`src/rtl/sel_demux_ff.sv`:
```
// Registered 1-to-2 stream demultiplexer: in_sel steers each accepted word into
// one of two independent per-channel FIFOs, each drained by its own consumer.
module sel_demux_ff #(
  parameter int WIDTH = 8,
  parameter int DEPTH = 2
) (
  input  logic                     clk,
  input  logic                     rst,
  input  logic                     in_valid,
  output logic                     in_ready,
  input  logic [WIDTH-1:0]         in_data,
  input  logic                     in_sel,
  output logic                     out0_valid,
  input  logic                     out0_ready,
  output logic [WIDTH-1:0]         out0_data,
  output logic                     out1_valid,
  input  logic                     out1_ready,
  output logic [WIDTH-1:0]         out1_data,
  output logic [$clog2(DEPTH):0]   out0_level,
  output logic [$clog2(DEPTH):0]   out1_level
);

  localparam int AW = $clog2(DEPTH);
  localparam int LW = AW + 1;

  logic [WIDTH-1:0] mem_q [2][DEPTH];
  logic [AW-1:0]    wr_ptr_q [2];
  logic [AW-1:0]    wr_ptr_d [2];
  logic [AW-1:0]    rd_ptr_q [2];
  logic [AW-1:0]    rd_ptr_d [2];
  logic [LW-1:0]    level_q  [2];
  logic [LW-1:0]    level_d  [2];
  logic [1:0]       full_s;
  logic [1:0]       valid_s;
  logic [1:0]       push_s;
  logic [1:0]       pop_s;
  logic [1:0]       rdy_s;
  logic             sel_s;

  // Channel select (unknown select resolves to channel 0), handshakes and next-state
  always_comb begin
    sel_s    = (in_sel === 1'b1);
    rdy_s    = {out1_ready, out0_ready};
    full_s   = 2'b00;
    valid_s  = 2'b00;
    push_s   = 2'b00;
    pop_s    = 2'b00;
    for (int c = 0; c < 2; c++) begin
      full_s[c]  = (level_q[c] == LW'(DEPTH));
      valid_s[c] = (level_q[c] != {LW{1'b0}});
    end
    // Acceptance depends only on the target channel's occupancy, never on in_valid
    in_ready = !full_s[sel_s];
    for (int c = 0; c < 2; c++) begin
      push_s[c]   = in_valid && in_ready && (sel_s == 1'(c));
      pop_s[c]    = valid_s[c] && rdy_s[c];
      wr_ptr_d[c] = wr_ptr_q[c];
      rd_ptr_d[c] = rd_ptr_q[c];
      level_d[c]  = level_q[c];
      if (push_s[c]) begin
        wr_ptr_d[c] = wr_ptr_q[c] + AW'(1);
      end else begin
        wr_ptr_d[c] = wr_ptr_q[c];
      end
      if (pop_s[c]) begin
        rd_ptr_d[c] = rd_ptr_q[c] + AW'(1);
      end else begin
        rd_ptr_d[c] = rd_ptr_q[c];
      end
      case ({push_s[c], pop_s[c]})
        2'b10:   level_d[c] = level_q[c] + LW'(1);
        2'b01:   level_d[c] = level_q[c] - LW'(1);
        default: level_d[c] = level_q[c];
      endcase
    end
  end

  // Head words are presented straight from storage; an empty channel shows zero
  always_comb begin
    out0_valid = valid_s[0];
    out1_valid = valid_s[1];
    out0_level = level_q[0];
    out1_level = level_q[1];
    if (valid_s[0]) begin
      out0_data = mem_q[0][rd_ptr_q[0]];
    end else begin
      out0_data = {WIDTH{1'b0}};
    end
    if (valid_s[1]) begin
      out1_data = mem_q[1][rd_ptr_q[1]];
    end else begin
      out1_data = {WIDTH{1'b0}};
    end
  end

  // Pointer, level and storage registers
  always_ff @(posedge clk or posedge rst) begin
    if (rst) begin
      for (int c = 0; c < 2; c++) begin
        wr_ptr_q[c] <= {AW{1'b0}};
        rd_ptr_q[c] <= {AW{1'b0}};
        level_q[c]  <= {LW{1'b0}};
        for (int i = 0; i < DEPTH; i++) begin
          mem_q[c][i] <= {WIDTH{1'b0}};
        end
      end
    end else begin
      for (int c = 0; c < 2; c++) begin
        wr_ptr_q[c] <= wr_ptr_d[c];
        rd_ptr_q[c] <= rd_ptr_d[c];
        level_q[c]  <= level_d[c];
        if (push_s[c]) begin
          mem_q[c][wr_ptr_q[c]] <= in_data;
        end
      end
    end
  end

endmodule
```
`config.mk`:
```
export PLATFORM = ihp-sg13g2
export DESIGN_NAME = sel_demux_ff
export DESIGN_NICKNAME = d
export VERILOG_FILES = /design/src/rtl/sel_demux_ff.sv
export SDC_FILE = /design/constraint.sdc
export NUM_CORES = 1
export LEC_CHECK = 0
export BUFFER_PORTS_ARGS = -buffer_cell sg13g2_buf_2
export CORE_MARGIN = 17
export CORE_UTILIZATION = 51
export CTS_BUF_LIST = sg13g2_buf_4 sg13g2_buf_8
export DETAILED_ROUTE_END_ITERATION = 10
export PLACE_DENSITY = 0.79
export SLEW_MARGIN = 20
export SYNTH_ARGS = -nofsm -noshare
export SYNTH_HDL_FRONTEND = slang
export SYNTH_SLANG_ARGS = --single-unit
```
`constraint.sdc`:
```
create_clock -name clk -period 0.9 [get_ports clk]
set_input_delay 0 -clock clk [delete_from_list [all_inputs] [get_ports clk]]
set_output_delay 0 -clock clk [all_outputs]
set_load 0.02 [all_outputs]
```
==> run metrics, run 1 <==
Worst EP required=0.90 ns; largest cells by area after synthesis=dfrbpq_1 (57%), mux2_1 (17%), a21oi_1 (5.0%); fin nets=266; grt ovf=0; Cell Area, Synth=0.003455 mm2; max-fanout violation count=0; H-tree Lvls=3; Fin Clk Skew=0.007681 ns; number of global-route vias before repair=1535; die height=116.3 um; n_diodes=0; well tap count=0; Post-Route WL=6.162 mm; all-layer global routing usage=6.480%; DIE WIDTH=116.3 um; status=completed; TritonCTS clock tree=built; first-pass iteration count of the detailed router=4; CTS sink cnt=40; Yosys top cell area share=56.72%; Setup WS post-layout=0.03947 ns; Total Power=6.684 mW; CTS buffer count=9; first-pass GRT wire length=9.784 mm; final non-filler cell area=0.004473 mm2; Core Util, Final=69.05%; P per Cell Area=1495 mW/mm2; CP Data Arrival Time=0.86 ns; Yosys cell types=20; CP endpoint kind=output pin; Cells after Synth=172; Critical Path Max Stage Delay=0.22 ns; final setup violation count=0; Final Cycle Share=95.61%; Synth warnings=1; CP max stage cell=dfrbpq_2; fin. max-slew vios=0; Worst Max-Slew Pin Slew=0.2344 ns; max cap viols=0; fin cells=256; Avg Inst Size Synth=20.08 um2; Root Driver=buf_4; Ports=37; row cnt=21; Post-DRT Antenna Nets=0; Residual DRC=0; RSZ-0062 raised after global routing=yes; latest clock arrival within the worst-skew pair=0.23 ns; initial drt markers=77; vias post-DR=1453; IO buf count=36; DR WL/cell=24.07 um; Clock transition at path regs=0.04 ns; Syn Nets=186; peak supply drop=9.233 mV; post-synthesis sequential area ratio=56.72%; final hold slack=0.02832 ns; area leader, netlist=dfrbpq_1; CTS Buffer Depth=2; dpl ws=-0.1224 ns; critical path class=flip-flop to output pin; largest net degree at the start of global routing=9; Crit path buffers/inverters=2; Placed Area=0.003963 mm2; proportion of layout cells with a drive suffix above 1=31.64%; antenna violations before repair=0; Setup crit start kind=flip-flop; Hold Path Class=primary input to async pin; Core ar.=0.006477 mm2; Placed Cells=228; Top delay family on crit path=flip-flops; number of synthesized register bits=40; gpl congestion=0.5000; Worst Path Max Fanout=8; Layout area overhead=29.46%; die area=0.01353 mm2; Final min period=0.8605 ns; via/cell ratio=5.676; CP cell instances=buf_4, nand2b_1, a21oi_2, buf_2; DP Wirelength=4.357 mm; Max Fclk=1162 MHz; Leak=159.1 nW; total negative slack=0 ns; Rel. slew slack=90.65%; final hold vios=0; Starting Density=53.33%
## path summary, 6_finish.rpt
kind,cells after the start,to,startpoint,slack (ns)
setup / recovery,4,out0_data[7],rd_ptr_q[1]$_DFFE_PP0P_,0.04
hold / removal,2,mem_q[22]$_DFFE_PP0P_,rst,0.03
setup reg to reg,4,mem_q[0]$_DFFE_PP0P_,out1_level[1]$_DFFE_PP0P_,0.06
hold reg to reg,1,mem_q[25]$_DFFE_PP0P_,mem_q[25]$_DFFE_PP0P_,0.32
max in group asynchronous,3,mem_q[16]$_DFFE_PP0P_,rst,0.57
min in group clk,4,out0_level[1]$_DFFE_PP0P_,in_sel,0.09
## per-layer routing
layer | share of wire [%] | vias to the layer above | wire length (um) | global-route usage, %
Metal1 | - | 788 | - | -
Metal2 | 55 | 657 | 3402 | 16.63
Metal3 | 44 | 8 | 2737 | 10.14
Metal4 | 0.36 | 0 | 22 | 0
Metal5 | 0 | - | 0 | 0
## flip-flops by register name, indices dropped and copies added, names as in the netlist
name	count
out0_level	2
wr_ptr_q	2
out1_level	2
mem_q	32
rd_ptr_q	2
## cell type report
cell class / count / area, um2
fill: 303 / 2005
sequential: 40 / 1970
multi-input combinational: 123 / 1479
timing repair buffer: 73 / 831.0
clock buffer: 9 / 130.6
clock inverter: 6 / 32.66
inverter: 5 / 29.03
## synthesized netlist by cell type, drive strengths merged
library cell and instances:
dfrbpq 40, mux2 34, nand2b 20, a21oi 19
nand2 19, o21ai 10, nor2b 7, inv 5
buf 4, and2 3, nor2 3, a21o 2
nor3 2, xnor2 2, nand3 1, nand3b 1
## kinds of logic after synthesis
family          count (synthesis)  share of synthesized area, %
simple gates                   56                         14.34
flops                          40                         56.72
mux                            34                         17.91
compound gates                 31                         8.351
buf+inv                         9                         1.838
xor+xnor                        2                        0.8403
## report_power, final
group	total, mW	internal, mW	switching [mW]
logic	2.08	1.16	0.922
registers	3.80	3.48	0.317
clock network	0.804	0.387	0.416
total	6.68	5.03	1.66
## cell usage in the layout (no fill, tap or decap)
master / netlist / routed
buf_4: 1 / 15
nand2b_1: 19 / 19
nor2_2: 0 / 2
nand2b_2: 1 / 1
o21ai_1: 10 / 10
mux2_1: 33 / 33
a21oi_1: 19 / 13
buf_1: 3 / 13
nand3_1: 1 / 1
inv_1: 5 / 10
buf_8: 0 / 6
dfrbpq_1: 40 / 34
xnor2_1: 2 / 2
dlygate4sd3_1: 0 / 10
nand2_1: 18 / 18
inv_2: 0 / 1
nand2_2: 1 / 1
and2_1: 3 / 3
buf_2: 0 / 38
dfrbpq_2: 0 / 6
nor3_2: 2 / 2
mux2_2: 1 / 1
a21o_1: 2 / 2
nor2b_1: 7 / 5
nor2b_2: 0 / 2
a21oi_2: 0 / 6
nand3b_1: 1 / 1
nor2_1: 3 / 1
## what timing repair did
| action | 4_1_cts | 5_1_grt |
|---|---|---|
| pin swaps | 0 | 1 |
| setup buffers | 1 | 3 |
| hold buffers | 9 | 1 |
| endpoints found under the hold margin | 24 | 2 |
| gates resized for setup | 15 | 16 |
| endpoints found under the setup margin | 32 | 25 |
No activity file was read; power rests on OpenSTA's default activity.
==> run 2, diff against run 1 <==
--- a/config.mk
+++ b/config.mk
@@ -13,2 +13,3 @@
 export PLACE_DENSITY = 0.79
+export SETUP_SLACK_MARGIN = 0.2
 export SLEW_MARGIN = 20
--- a/constraint.sdc
+++ b/constraint.sdc
@@ -3,2 +3,2 @@
 set_output_delay 0 -clock clk [all_outputs]
-set_load 0.02 [all_outputs]
+set_load 0.1 [all_outputs]
==> run 2 against run 1 <==
Net effect: the flow now finishes with violations (setup timing); register-to-register slack got worse by 0.09 ns; final area increased by 18%; clock-buffer cell count unchanged; final cell count increased by 5.9%.
==> run metrics, run 2 (synthesis results as in run 1) <==
status=complete, but fails checks; failing checks=setup timing; Ports=37; register with the most flip-flops=mem_q; DR WL/cell=29.30 um; max-fanout violation count=0; max FFs per register=32; Final min period=0.9262 ns; Post-Route WL=7.940 mm; antenna violations before repair=0; Hold Path Class=primary input to flip-flop; Leak=143.1 nW; Worst R2R Path Depth=5; critical path's most frequent cell=buf_8; Critical Path Max Stage Delay=0.21 ns; Worst Path Max Fanout=8; largest net degree at the start of global routing=9; Worst Hold Path EP=mem_q[17]$_DFFE_PP0P_; final hold vios=0; CTS sink cnt=40; Rel. slew slack=90.08%; Switching Share=34.91%; Worst EP required=1.00 ns; proportion of layout cells with a drive suffix above 1=40.22%; n_diodes=0; r2r endpoint=mem_q[27]$_DFFE_PP0P_; die area=0.01353 mm2; CTS Buffer Depth=2; Fin Clk Skew=0.005528 ns; initial drt markers=138; CP Data Arrival Time=1.03 ns; fin nets=280; cell-internal power=5.894 mW; DP Wirelength=4.729 mm; launch point of the worst reg-to-reg path=out0_level[1]$_DFFE_PP0P_; number of global-route vias before repair=1648; die height=116.3 um; fin cells=271; Setup crit start kind=flip-flop; all-layer global routing usage=7.335%; Worst Max-Slew Pin Slew=0.2487 ns; CP cell instances=buf_8, nor2b_2, nor3_2, buf_8, mux2_1; latest clock arrival within the worst-skew pair=0.22 ns; Final Cycle Share=102.9%; Crit path buffers/inverters=2; Clock Power Share=9.0%; gpl congestion=0.4818; Reg power frac=42.4%; Combinational Power Share=48.6%; TritonCTS clock tree=built; DIE WIDTH=116.3 um; H-tree Lvls=3; Post-DRT Antenna Nets=0; Core ar.=0.006477 mm2; vias post-DR=1662; final hold slack=0.007018 ns; row cnt=21; peak supply drop=9.748 mV; first-pass GRT wire length=11.08 mm; Clock transition at path regs=0.04 ns; CTS buffer count=9; Hold Crit Start=in_data[1]; Residual DRC=0; well tap count=0; reg2reg setup slack=-0.03 ns; critical path class=flip-flop to flip-flop; Starting Density=53.33%; most common cell after layout, fill and taps aside=buf_8; Max Fclk=1080 MHz; Total Power=9.055 mW; Layout area overhead=52.57%; CP endpoint kind=flip-flop; via/cell ratio=6.133; Setup WS post-layout=-0.02623 ns; Placed Cells=230; Hold Crit Depth=2; grt ovf=0; first-pass iteration count of the detailed router=4; final setup violation count=19; IO buf count=36; Root Driver=buf_4; CP max stage cell=dfrbpq_2; fin. max-slew vios=0; P per Cell Area=1718 mW/mm2; most frequent cells in the layout=buf_8 (36), dfrbpq_1 (35), mux2_1 (33); max cap viols=0; Top delay family on crit path=buffers and inverters; Net Sw Power=3.162 mW; RSZ-0062 raised after global routing=yes
==> run 2: changes by cell type in the layout (fill, tap and decap cells not counted), sizes merged <==
cell	previous run	this run
buf	72	88
dlygate4sd3	10	8
inv	11	12
==> run 2: area by class of cell <==
type / instances / area, um2
flip-flops and latches: 40 / 1969
multi-input cells: 123 / 1555
repair buffers: 87 / 1542
fillers: 200 / 1207
clock buffers: 9 / 130.6
clock inverters: 7 / 38.10
inverters: 5 / 36.29
==> run 2: how the worst max path moves through the flow <==
stage	start	to	slack, ns	cells after the start
2_1_floorplan	out1_level[1]$_DFFE_PP0P_	mem_q[10]$_DFFE_PP0P_	-0.16	3
3_3_place_gp	out1_level[1]$_DFFE_PP0P_	mem_q[5]$_DFFE_PP0P_	-0.03	3
3_5_place_dp	out1_level[1]$_DFFE_PP0P_	mem_q[5]$_DFFE_PP0P_	-0.09	3
4_1_cts	out1_level[1]$_DFFE_PP0P_	mem_q[9]$_DFFE_PP0P_	0.004	5
5_1_grt	out1_level[1]$_DFFE_PP0P_	out1_level[1]$_DFFE_PP0P_	-0.09	7
6_report	out0_level[1]$_DFFE_PP0P_	mem_q[27]$_DFFE_PP0P_	-0.03	5
==> run 2: worst register-to-register path, delay by kind of cell (launching register included) <==
family                 cells  stage delay (ns)
DFF                        1             0.21
and+or+nand+nor            2             0.21
buffers and inverters      2             0.21
muxes                      1             0.17
==> run 2: per-stage QoR <==
stage               area (um2)  utilization, %  setup slack [ns]  TNS (ns)
floorplan                 3591               -           -0.1626    -5.780
global placement          4101           63.31          -0.03375   -0.3831
detailed placement        4101           63.31          -0.08634    -1.321
CTS                       5010           77.34          0.003975         0
global route              5271           81.37          -0.08530    -1.864
finish                    5271           81.37          -0.02623   -0.1489
==> run 2: metal layers <==
metal / GRT usage [%] / up-vias / wire [um]
Metal5: 0 / - / 0
Metal4: 0 / 0 / 275
Metal3: 9.467 / 51 / 2823
Metal2: 21.54 / 798 / 4841
Metal1: - / 813 / -
==> run 2: repair_timing <==
item	in CTS	in global routing
pin swaps	7	12
gates resized for setup	77	22
setup endpoints to repair	62	61
setup buffers	13	4
hold buffers	7	1
endpoints found under the hold margin	10	2
==> run 2: power by group through the flow <==
stage	logic (mW)	registers, mW	clock network, mW
3_3_place_gp	3.09	3.77	0
3_5_place_dp	3.16	3.80	0
5_1_grt	4.58	3.88	0.905
4_1_cts	4.04	3.77	0.814
2_1_floorplan	2.42	3.85	0
6_report	4.40	3.84	0.819
